`config.mk`:
```
export PLATFORM = asap7
export DESIGN_NAME = imem_boot_loader
export DESIGN_NICKNAME = d
export VERILOG_FILES = /design/src/rtl/imem_boot_loader.sv
export SDC_FILE = /design/constraint.sdc
export NUM_CORES = 1
export LEC_CHECK = 0
export BUFFER_PORTS_ARGS = -buffer_cell BUFx4_ASAP7_75t_R
export CAP_MARGIN = 40
export CORE_UTILIZATION = 23
export CORNER = BC
export CTS_BUF_LIST = BUFx8_ASAP7_75t_R
export DETAILED_ROUTE_END_ITERATION = 10
export GPL_ROUTABILITY_DRIVEN = 0
export PLACE_DENSITY_LB_ADDON = 0.12
export SYNTH_ARGS = -nofsm -noshare
export SYNTH_HDL_FRONTEND = slang
export SYNTH_SLANG_ARGS = --single-unit
```
`constraint.sdc`:
```
# times in ps, capacitances in fF
create_clock -name clk -period 240 [get_ports clk]
set_input_delay 48 -clock clk [delete_from_list [all_inputs] [get_ports clk]]
set_output_delay 48 -clock clk [all_outputs]
set_load 0.5 [all_outputs]
```
`src/rtl/imem_boot_loader.sv`:
```
// Boot loader: holds the CPU in reset, streams bytes into instruction memory,
// then releases the CPU after a fixed hold window.
module imem_boot_loader #(
    parameter int ADDR_W      = 8,
    parameter int DATA_W      = 8,
    parameter int HOLD_CYCLES = 4
) (
    input  logic              clk,
    input  logic              reset,
    input  logic              start,
    input  logic [ADDR_W:0]   load_len,
    input  logic              in_valid,
    input  logic [DATA_W-1:0] in_data,
    output logic              in_ready,
    output logic              imem_we,
    output logic [ADDR_W-1:0] imem_addr,
    output logic [DATA_W-1:0] imem_wdata,
    output logic              cpu_reset,
    output logic              busy,
    output logic              done,
    output logic              error,
    output logic [ADDR_W:0]   loaded_count
);

    typedef enum logic [1:0] {IDLE, LOAD, HOLD, RUN} state_t;

    localparam int HCW = (HOLD_CYCLES < 2) ? 1 : $clog2(HOLD_CYCLES + 1);
    localparam logic [ADDR_W:0] MAX_LEN   = (ADDR_W + 1)'(1) << ADDR_W;
    localparam logic [ADDR_W:0] CNT_ONE   = (ADDR_W + 1)'(1);
    localparam logic [HCW-1:0]  HOLD_LAST = HCW'(HOLD_CYCLES);
    localparam logic [HCW-1:0]  HOLD_ONE  = HCW'(1);

    state_t              r_state;
    logic [ADDR_W:0]     r_len;
    logic [ADDR_W:0]     r_cnt;
    logic [HCW-1:0]      r_hold;
    logic                r_we;
    logic [ADDR_W-1:0]   r_addr;
    logic [DATA_W-1:0]   r_wdata;
    logic                r_cpu_rst;
    logic                r_busy;
    logic                r_done;
    logic                r_err;

    logic                w_legal;
    logic [ADDR_W:0]     w_cnt_nxt;

    assign w_legal   = (load_len != '0) && (load_len <= MAX_LEN);
    assign w_cnt_nxt = r_cnt + CNT_ONE;

    always_ff @(posedge clk) begin
        if (!reset) begin
            r_state   <= IDLE;
            r_len     <= '0;
            r_cnt     <= '0;
            r_hold    <= '0;
            r_we      <= 1'b0;
            r_addr    <= '0;
            r_wdata   <= '0;
            r_cpu_rst <= 1'b1;
            r_busy    <= 1'b0;
            r_done    <= 1'b0;
            r_err     <= 1'b0;
        end else begin
            r_we <= 1'b0;
            unique case (r_state)
                IDLE, RUN: begin
                    if (start) begin
                        if (w_legal) begin
                            r_state   <= LOAD;
                            r_len     <= load_len;
                            r_cnt     <= '0;
                            r_err     <= 1'b0;
                            r_cpu_rst <= 1'b1;
                            r_busy    <= 1'b1;
                            r_done    <= 1'b0;
                        end else begin
                            r_err <= 1'b1;
                        end
                    end
                end
                LOAD: begin
                    if (in_valid) begin
                        r_we    <= 1'b1;
                        r_addr  <= r_cnt[ADDR_W-1:0];
                        r_wdata <= in_data;
                        r_cnt   <= w_cnt_nxt;
                        if (w_cnt_nxt == r_len) begin
                            r_state <= HOLD;
                            r_hold  <= '0;
                        end
                    end
                end
                HOLD: begin
                    // first HOLD cycle presents the last write, then HOLD_CYCLES more
                    if (r_hold == HOLD_LAST) begin
                        r_state   <= RUN;
                        r_cpu_rst <= 1'b0;
                        r_busy    <= 1'b0;
                        r_done    <= 1'b1;
                    end else begin
                        r_hold <= r_hold + HOLD_ONE;
                    end
                end
                default: r_state <= IDLE;
            endcase
        end
    end

    assign in_ready     = (r_state == LOAD);
    assign imem_we      = r_we;
    assign imem_addr    = r_addr;
    assign imem_wdata   = r_wdata;
    assign cpu_reset    = r_cpu_rst;
    assign busy         = r_busy;
    assign done         = r_done;
    assign error        = r_err;
    assign loaded_count = r_cnt;

endmodule

```
Word level (Yosys, flattened, before mapping)
Index checks and enable logic that the tools add are counted.

Register bits after elaboration: 44. Output and inout bits: 31.

Add/sub/neg operators: 2. $lt $le $gt $ge: 1. Equality and inequality tests: 11. Mux-type cells: 24. Reductions and logical operators: 15.

Operators by type and width (number): 2-to-1 mux 9 bit (3); case mux 9 bit (2 select lines) (1); AND reduction 4 bit (3); 2-to-1 mux 2 bit (5); inequality test 2 bit (second input constant) (5); adder 9 x 1 -> 9 bit (second input constant) (1); == test 9 bit (1); <= comparator 9 bit (second input constant) (1); 2-to-1 mux 3 bit (3); nonzero test 9 bit (1); 2-to-1 mux 1 bit (8); case mux 2 bit (3 select lines) (1); case mux 3 bit (2 select lines) (1); AND reduction 2 bit (3); nonzero test 2 bit (3); AND reduction 5 bit (1); == test 2 bit (second input constant) (2); case mux 1 bit (2 select lines) (2); adder 3 x 1 -> 3 bit (second input constant) (1); == test 3 bit (second input constant) (1); AND reduction 3 bit (1); == test 2 x 1 -> 1 bit (second input constant) (1); logical NOT 2 bit (1); inequality test 2 x 1 -> 1 bit (second input constant) (1); other kinds (2) (2).

Depth between registers and ports, before layout
Gate-level depths: netlist of the first run.

Word-level depth: 5. Mapped depth: 7.

Least setup slack after synthesis of the first run
OpenSTA, ideal clock, no wires.

Path kind: register to register. Start point: register r_cnt[3], in the netlist loaded_count[3]. End point: register r_hold[0]. Setup time: 10.1 ps. Arrival: 199.5 ps. Required time: 229.9 ps. Slack: 30.4 ps. Stages on the path, launching flop included: 6. Cell sequence: DFFHQNx1 OR4x2 OR3x1 AO222x2 OR4x1 OA211x2.

Longest elaborated chain between the ends: 4.

Ends and longest elaborated chain: from (decl) (line 35) `logic [ADDR_W:0] r_cnt;`; from (signal assigned) (line 87) `r_cnt <= w_cnt_nxt;`; adder 9 x 1 -> 9 bit (line 49) `assign w_cnt_nxt = r_cnt + CNT_ONE;`; == test 9 bit (line 88) `if (w_cnt_nxt == r_len) begin`; inequality test 2 x 1 -> 1 bit (no source line); AND reduction 4 bit (no source line); to (signal assigned) (line 102) `r_hold <= r_hold + HOLD_ONE;`; to (decl) (line 36) `logic [HCW-1:0] r_hold;`.

No other way between the ends. A chain may end at the register's enable or synchronous reset.

Worst setup path in the final report of the first run
Start point: register r_state[0]. End point: output in_ready.

Longest elaborated chain between the ends: 1.

Ends and longest elaborated chain: from (decl) (line 33) `state_t r_state;`; from (signal assigned) (line 53) `r_state <= IDLE;`; from (signal assigned) (line 70) `r_state <= LOAD;`; from (signal assigned) (line 89) `r_state <= HOLD;`; == test 2 x 1 -> 1 bit (line 110) `assign in_ready = (r_state == LOAD);`; to (decl) (line 14) `output logic in_ready,`.

No other way between the ends.

==> results of run 1 <==
==> Yosys cell counts, drive strengths merged <==
cell | n | area share (%)
AND2 | 8 | 2.1
AND3 | 11 | 2.9
AND4 | 4 | 1.2
AO21 | 14 | 3.7
AO222 | 1 | 0.53
AO31 | 1 | 0.70
AO32 | 3 | 1.1
AOI21 | 2 | 0.70
BUF | 16 | 4.0
DFFHQN | 44 | 39
INV | 42 | 5.5
NAND2 | 20 | 5.3
NAND3 | 1 | 0.48
NOR2 | 1 | 0.26
NOR3 | 3 | 1.4
OA21 | 13 | 4.0
OA211 | 29 | 10
OA33 | 1 | 0.44
OAI21 | 6 | 2.1
OAI22 | 1 | 0.44
OR2 | 9 | 2.4
OR3 | 10 | 2.7
OR4 | 8 | 2.5
OR5 | 2 | 0.70
XNOR2 | 8 | 3.9
XOR2 | 5 | 2.4
==> power by group through the flow <==
| stage | registers (mW) | clock network, mW | logic [mW] |
|---|---|---|---|
| global placement | 0.324 | 0 | 0.132 |
| CTS | 0.315 | 0.228 | 0.132 |
| floorplan | 0.319 | 0 | 0.0917 |
| detailed placement | 0.324 | 0 | 0.131 |
| finish | 0.315 | 0.222 | 0.130 |
| global route | 0.316 | 0.238 | 0.137 |
==> cell usage in the layout (no fill, tap or decap), types with 2 or more instances in the layout <==
cell type | synthesis | routed
OR4x1 | 7 | 7
XOR2x2 | 5 | 5
OR5x1 | 2 | 2
AND4x1 | 4 | 4
OA21x2 | 13 | 13
AO21x1 | 14 | 14
NAND2x1 | 20 | 20
NOR3x1 | 3 | 3
AO32x1 | 3 | 3
OAI21x1 | 6 | 6
AOI21x1 | 2 | 2
BUFx8 | 0 | 6
INVx1 | 42 | 42
XNOR2x2 | 7 | 7
AND3x1 | 11 | 11
DFFHQNx1 | 44 | 43
OR2x2 | 9 | 9
AND2x2 | 8 | 8
BUFx3 | 0 | 8
BUFx6f | 1 | 2
BUFx4 | 0 | 51
OR3x1 | 9 | 9
OA211x2 | 29 | 29
==> layout make-up <==
| cell class | count | area, um^2 | share of cell area [%] |
|---|---|---|---|
| tap | 88 | 2.57 | 6.11 |
| clock buffer | 6 | 1.05 | 2.50 |
| inverter | 42 | 1.84 | 4.38 |
| sequential | 44 | 12.8 | 30.6 |
| multi-input combinational | 161 | 17.3 | 41.2 |
| clock inverter | 2 | 0.175 | 0.417 |
| timing repair buffer | 61 | 6.20 | 14.8 |
==> worst min path at each step <==
stage | start | to | slack (ps) | depth (start not counted)
2_1_floorplan | cpu_reset | cpu_reset | 34 | 1
3_3_place_gp | cpu_reset | cpu_reset | 35 | 1
3_5_place_dp | cpu_reset | cpu_reset | 35 | 1
4_1_cts | in_data[3] | imem_wdata[3] | 34 | 2
5_1_grt | in_data[3] | imem_wdata[3] | 34 | 2
6_report | cpu_reset | cpu_reset | 35 | 1
==> per-layer routing <==
layer / share of wire, % / vias to the layer above
M4: 7.7 / 26
M7: 0 / -
M5: 3.1 / 0
M6: 0 / 0
M2: 47 / 1266
M1: - / 1002
M3: 42 / 97
==> sequential cells by signal (all words and copies together) (netlist names) <==
signal,flops
loaded_count,9
r_len,9
imem_addr,8
imem_wdata,8
r_hold,3
r_state,2
busy,1
cpu_reset,1
done,1
error,1
imem_we,1
==> metrics by stage <==
stage	area (um^2)	total power, mW	setup WS, ps	hold slack, ps	instances
6_report	42.0	0.667	11.6	35.2	404
5_1_grt	42.0	0.691	2.28	33.7	404
4_1_cts	42.0	0.675	9.47	34.4	404
3_5_place_dp	40.7	0.455	13.9	35.1	396
3_3_place_gp	40.7	0.455	14.7	35.2	396
2_1_floorplan	33.3	0.411	30.4	34.0	263
==> cells by family (layout without fill, tap and decap cells) <==
family          after synthesis  after routing  synth area share, %
compound gates               71             71                 23.8
xor+xnor                     13             13                 6.30
buf+inv                      58            111                 9.50
flops                        44             44                 38.5
simple gates                 77             77                 21.9
==> flow_summary.ini, run 1 <==
[clocking]
postCtsSetupBuffers = 0
clockBufferDepth = 2
cts.sinks = 44
root_buffer = BUFx8
cts_max_level = 2
numCtsBuffers = 5
cts_resized = 1
cts_tree = built
cts_hold_buf = 0
clk_latency_ps = 37
clk_pin_slew_worst_paths_ps = 13

[place]
portBuffers = 51
dp_hpwl_um = 555

[routing]
drt-initial-drc-count = 49
vias = 2391
final_antenna_net_count = 0
drc = 0
drt-m2-wl_um = 348
viasPerCell = 5.92
wl_m3_um = 309
m4_length_um = 57
routedWlPerCell_um = 1.83
routed_wl_um = 739
drtPass1Iterations = 4

[pwr]
power_density_nw_per_um2 = 15900
p_sw_share_pct = 25.5
p_seq_share_pct = 47.2
p_clk_share_pct = 33.3
p_switching_mw = 0.170
power.leakage_nw = 28.1
pwr-share-comb_pct = 19.5
p_int_mw = 0.497
power.ir.vdd_worst_mv = 3.47

[synthesis]
ys_ff_latch = 44
yosysSeqAreaShare_pct = 38.5
synthesis.nets = 284
netlist_area_um2 = 33.3
ys_warn_count = 1
synth_cell_type_count = 31
synth_cells = 263
syn_avg_cell_area_um2 = 0.127

[floorplan]
pin_count = 52
coreArea_um2 = 142
start_util_pct = 23.4
die_height_um = 14.0
num_rows = 44
die_area_um2 = 197
die_w_um = 14.0

[worst_hold_path]
min_path_type = register to register

[worst_setup_path]
rrSetupSlack_ps = 16
rr_startpoint = loaded_count[1]
crit_family = buffers and inverters
cp_max_fo = 11
crit_slowest_cell = DFFHQNx2
rr_worst_depth = 5
crit_start = r_state[0]
crit_type = register to output port
max_stage_delay_ps = 56
crit_cells = 4
worstReg2RegEnd = r_state[0]
required_ps = 192
end_kind = output port
cp.arrival_ps = 180
path_buf_inv = 3
start_kind = register
setup.worst_path.end = in_ready
crit_top_cell = INVx1
path_cells = INVx1 -> NAND2x1 -> INVx1 -> BUFx4

[timing]
slew_headroom_pct = 78.1
period_needed_ps = 228
skew_ps = 1.78
worst_pin_slew_ps = 70.2
hold_violations = 0
max_freq_ghz = 4.38
rsz0062_at_grt = false
setup_violations = 0
slew_violations = 0
fin_setup_tns_ps = 0
period_share_pct = 95.2

[cells_and_area]
final_core_util_pct = 29.5
drive_gt1_share_pct = 46.2
nets = 336
n_antenna_cell = 0
n_fill_cell = 707
syn_to_final_growth_pct = 26.0

[grt]
grt.m3_usage_pct = 8.20
grt_max_degree = 49
grt_pass1_vias = 2334
track_usage_pct = 4.73
grt-ovfl-total = 0
use_m2_pct = 11.4
grt-busiest-layer = M2
grt_first_pass_wirelength_mm = 1.17
use_m4_pct = 1.95

[flow_run]
cap_violations = 0

[outcome]
outcome = complete, no violations
Note: power is estimated with default switching activity, not from simulation.
==> inputs of run 2 (changes only) <==
--- a/config.mk
+++ b/config.mk
@@ -10,9 +10,11 @@
 export CORE_UTILIZATION = 23
 export CORNER = BC
 export CTS_BUF_LIST = BUFx8_ASAP7_75t_R
+export CTS_CLUSTER_DIAMETER = 50
 export DETAILED_ROUTE_END_ITERATION = 10
 export GPL_ROUTABILITY_DRIVEN = 0
 export PLACE_DENSITY_LB_ADDON = 0.12
+export RECOVER_POWER = 50
 export SYNTH_ARGS = -nofsm -noshare
 export SYNTH_HDL_FRONTEND = slang
 export SYNTH_SLANG_ARGS = --single-unit
==> constraint.sdc (replaced) <==
# times in ps, capacitances in fF
create_clock -name clk -period 215 [get_ports clk]
set_input_delay 43 -clock clk [delete_from_list [all_inputs] [get_ports clk]]
set_output_delay 43 -clock clk [all_outputs]
set_load 0.5 [all_outputs]
==> run 2 against run 1 <==
Sequential power up 11%. Clock-buffer cell count fell by 1. Critical path depth is 2 higher. Non-clock buffer count rose by 15. Setup slack got worse by 7.1 ps. Utilization is 0.87 points higher. Critical path type is now register to register. Critical endpoint is now r_state[0].
==> flow_summary.ini, run 2 (synthesis gave the netlist of run 1 again) <==
[clocking]
root_buffer = BUFx8
cts_hold_buf = 0
clk_pin_slew_worst_paths_ps = 15
cts.sinks = 44
clk_latency_ps = 38
numCtsBuffers = 5
cts_max_level = 2
clockBufferDepth = 2
cts_tree = built

[cells_and_area]
drive_gt1_share_pct = 48.9
nets = 351
n_fill_cell = 705
syn_to_final_growth_pct = 29.8
layout_commonest_cell = BUFx4
final_cell_mix = 51 x BUFx4, 42 x INVx1, 42 x DFFHQNx1
n_antenna_cell = 0
multi_input_area_um2 = 17.4
final-seq-area_um2 = 12.9

[routing]
routedWlPerCell_um = 1.81
drt-initial-drc-count = 76
m4_length_um = 59
final_antenna_net_count = 0
vias = 2467
drt-m2-wl_um = 355
routed_wl_um = 759
viasPerCell = 5.89
drtPass1Iterations = 4
wl_m3_um = 322
drc = 0

[grt]
grt_max_degree = 30
grt_pass1_vias = 2313
track_usage_pct = 4.76
grt_first_pass_wirelength_mm = 1.17
grt-ovfl-total = 0

[pwr]
power_density_nw_per_um2 = 17000
pwr-share-comb_pct = 20.3
p_int_mw = 0.540
p_clk_share_pct = 32.2
p_switching_mw = 0.197
power.leakage_nw = 30.1
power.ir.vdd_worst_mv = 4.69
p_seq_share_pct = 47.5
p_sw_share_pct = 26.8

[floorplan]
die_w_um = 14.0
num_rows = 44
start_util_pct = 23.4
die_area_um2 = 197
die_height_um = 14.0
pin_count = 52
coreArea_um2 = 142

[timing]
period_share_pct = 97.9
hold_violations = 0
slew_headroom_pct = 76.4
slew_violations = 0
rsz0062_at_grt = false
max_freq_ghz = 4.75
period_needed_ps = 210
fin_setup_tns_ps = 0
skew_ps = 2.28
layout_setup_ws_ps = 4.53
worst_pin_slew_ps = 75.6
setup_violations = 0

[worst_setup_path]
cp_max_fo = 5
path_buf_inv = 1
worstReg2RegEnd = r_state[0]
start_kind = register
required_ps = 249
path_cells = BUFx6f -> OR5x1 -> XNOR2x2 -> OR3x1 -> OR4x1 -> OA211x2
rr_worst_depth = 6
rr_startpoint = loaded_count[4]
end_kind = register
cp.arrival_ps = 244
crit_type = register to register
rrSetupSlack_ps = 5
max_stage_delay_ps = 45
crit_slowest_cell = DFFHQNx1
crit_family = simple AND/OR/NAND/NOR gates

[place]
post-place-ws_ps = 1.55
portBuffers = 51
dp_hpwl_um = 579

[worst_hold_path]
min_path_type = input pin to register
hold_start = load_len[3]
min_path_cells = 2
min_to = r_len[3]

[flow_run]
cap_violations = 0

[outcome]
outcome = complete, no violations
run 2: how the worst max path moves through the flow:
stage	from	endpoint	slack [ps]	depth (start not counted)
global route	loaded_count[4]	r_state[0]	0.5	6
global placement	loaded_count[4]	r_hold[0]	3	6
finish	loaded_count[4]	r_state[0]	5	6
detailed placement	loaded_count[1]	r_hold[0]	2	5
CTS	loaded_count[4]	r_state[0]	5	6
floorplan	loaded_count[3]	r_hold[0]	5	5
run 2: final cells by class:
| cell class | count | share of cell area [%] |
|---|---|---|
| well taps | 88 | 5.94 |
| flip-flops and latches | 44 | 29.8 |
| clock inverters | 3 | 0.641 |
| multi-input cells | 161 | 40.1 |
| inverters | 42 | 4.25 |
| clock buffers | 5 | 2.02 |
| repair buffers | 76 | 17.2 |
run 2: per-stage QoR:
stage               instance area (um^2)  util [%]  instances  total power, mW  hold slack [ps]
CTS                                 43.4      30.5        419            0.747             29.2
finish                              43.2      30.3        419            0.737             29.7
detailed placement                  42.2      29.6        411            0.513             35.3
global route                        43.2      30.3        419            0.760             28.5
floorplan                           33.3         -        263            0.459             34.0
global placement                    42.2      29.6        411            0.513             35.2
run 2: power groups by stage:
| stage | clock (mW) | combinational, mW | sequential (mW) |
|---|---|---|---|
| after CTS | 0.242 | 0.154 | 0.350 |
| after detailed placement | 0 | 0.153 | 0.360 |
| after floorplan | 0 | 0.102 | 0.356 |
| after global routing | 0.252 | 0.157 | 0.351 |
| after global placement | 0 | 0.153 | 0.360 |
| final | 0.237 | 0.150 | 0.350 |
run 2: metal layers:
metal | global-route usage [%] | vias up | part of all wire, %
M1 | - | 1031 | -
M2 | 11.8 | 1311 | 47
M3 | 8.17 | 103 | 42
M4 | 1.97 | 22 | 7.8
M5 | 1.42 | 0 | 2.9
M6 | 0 | 0 | 0
M7 | 0 | - | 0
run 2: repair_timing:
item | 4_1_cts | 5_1_grt
setup buffers | 0 | 0
gates cloned | 0 | 0
pin swaps | 0 | 0
endpoints found under the setup margin | 1 | 1
resized for setup | 2 | 1
==> inputs of run 3 (changes only) <==
--- a/config.mk
+++ b/config.mk
@@ -15,6 +15,7 @@
 export GPL_ROUTABILITY_DRIVEN = 0
 export PLACE_DENSITY_LB_ADDON = 0.12
 export RECOVER_POWER = 50
+export SETUP_SLACK_MARGIN = 2.0
 export SYNTH_ARGS = -nofsm -noshare
 export SYNTH_HDL_FRONTEND = slang
 export SYNTH_SLANG_ARGS = --single-unit
==> constraint.sdc (replaced) <==
# times in ps, capacitances in fF
create_clock -name clk -period 240 [get_ports clk]
set_input_delay 48 -clock clk [delete_from_list [all_inputs] [get_ports clk]]
set_output_delay 48 -clock clk [all_outputs]
set_load 0.5 [all_outputs]
==> run 3 against run 2 <==
Register-to-register slack better by 11 ps. Global-route usage barely moved. Clock power down 6%. Sequential power down 10%. Total power down 9.6%. Clock-buffer cell count rose by 1. Worst hold slack better by 5.5 ps. Critical path type is now register to output port. Largest cell class unchanged.
==> flow_summary.ini, run 3 (synthesis gave the netlist of run 1 again) <==
[outcome]
outcome = complete, no violations

[clocking]
clk_pin_slew_worst_paths_ps = 13
clockBufferDepth = 2
postCtsSetupBuffers = 0
clk_latency_ps = 37
cts_max_level = 2
cts_tree = built
numCtsBuffers = 5
cts.sinks = 44
root_buffer = BUFx8

[cells_and_area]
nets = 336
syn_to_final_growth_pct = 25.7
layout_commonest_cell = BUFx4
final_cell_mix = 51 x BUFx4, 43 x DFFHQNx1, 42 x INVx1
drive_gt1_share_pct = 46.2
n_antenna_cell = 0
fin_area_um2 = 41.8
n_fill_cell = 713

[worst_setup_path]
cp_max_fo = 11
end_kind = output port
cp.arrival_ps = 181
start_kind = register
crit_type = register to output port
required_ps = 192

[pwr]
power.leakage_nw = 27.7
power_density_nw_per_um2 = 15900
power.ir.vdd_worst_mv = 3.47
total_power_mw = 0.666

[flow_run]
cap_violations = 0

[floorplan]
die_w_um = 14.0
coreArea_um2 = 142
die_area_um2 = 197
die_height_um = 14.0
pin_count = 52
start_util_pct = 23.4
num_rows = 44

[place]
portBuffers = 51
dpl_cell_area_um2 = 40.7
dp_hpwl_um = 555

[timing]
fin_setup_tns_ps = 0
max_freq_ghz = 4.37
worst_pin_slew_ps = 70.4
skew_ps = 1.68
slew_headroom_pct = 78.0
rsz0062_at_grt = false
period_needed_ps = 229
period_share_pct = 95.3
setup_violations = 0
slew_violations = 0
hold_violations = 0

[grt]
grt-ovfl-total = 0
grt_first_pass_wirelength_mm = 1.17
grt_max_degree = 49
track_usage_pct = 4.73
grt_pass1_vias = 2334

[routing]
drc = 0
drt-initial-drc-count = 52
drtPass1Iterations = 4
routedWlPerCell_um = 1.83
final_antenna_net_count = 0
viasPerCell = 5.91
routed_wl_um = 739
vias = 2387

[worst_hold_path]
min_path_type = register to register
run 3: timing repair:
item,in CTS,in global routing
hold buffers,0,0
gates resized for setup,1,0
setup endpoints to repair,1,0
run 3: critical path, cell delays in order (launching register included):
cell and delay (ps):
DFFHQNx2 56, INVx1 22, NAND2x1 25, INVx1 16, BUFx4 22
run 3: area by class of cell:
type,instances,area [um^2],share of cell area [%]
Multi-Input combinational cell,161,17.3,41.4
Sequential cell,44,12.8,30.7
Timing Repair Buffer,61,6.07,14.5
Tap cell,88,2.57,6.13
Inverter,42,1.84,4.39
Clock buffer,6,1.05,2.51
Clock inverter,2,0.175,0.418
run 3: report_power, final:
part / internal, mW / leakage (nW) / switching, mW
Clock: 0.119 / 1.04 / 0.104
Sequential: 0.302 / 7.20 / 0.0128
Combinational: 0.0754 / 19.5 / 0.0534
run 3: final timing paths:
check,cells after the start,from,endpoint,slack (ps)
setup / recovery,4,r_state[0],in_ready,11
hold / removal,1,cpu_reset,cpu_reset,35
setup reg to reg,5,loaded_count[1],r_state[0],16
hold reg to reg,1,cpu_reset,cpu_reset,35
run 3: stage by stage:
step / hold WS (ps) / util (%) / cells / setup slack, ps
6_report: 35.2 / 29.4 / 404 / 11.2
5_1_grt: 33.7 / 29.4 / 404 / 2.28
4_1_cts: 34.4 / 29.5 / 404 / 9.47
3_5_place_dp: 35.1 / 28.6 / 396 / 13.9
3_3_place_gp: 35.2 / 28.6 / 396 / 14.7
2_1_floorplan: 34.0 / - / 263 / 30.4
run 3: per-layer routing:
layer	vias up	wire, um	track usage [%]
M4	24	55	1.95
M1	1002	-	-
M2	1271	349	11.4
M5	0	23	1.70
M7	-	0	0
M3	90	310	8.20
M6	0	0	0
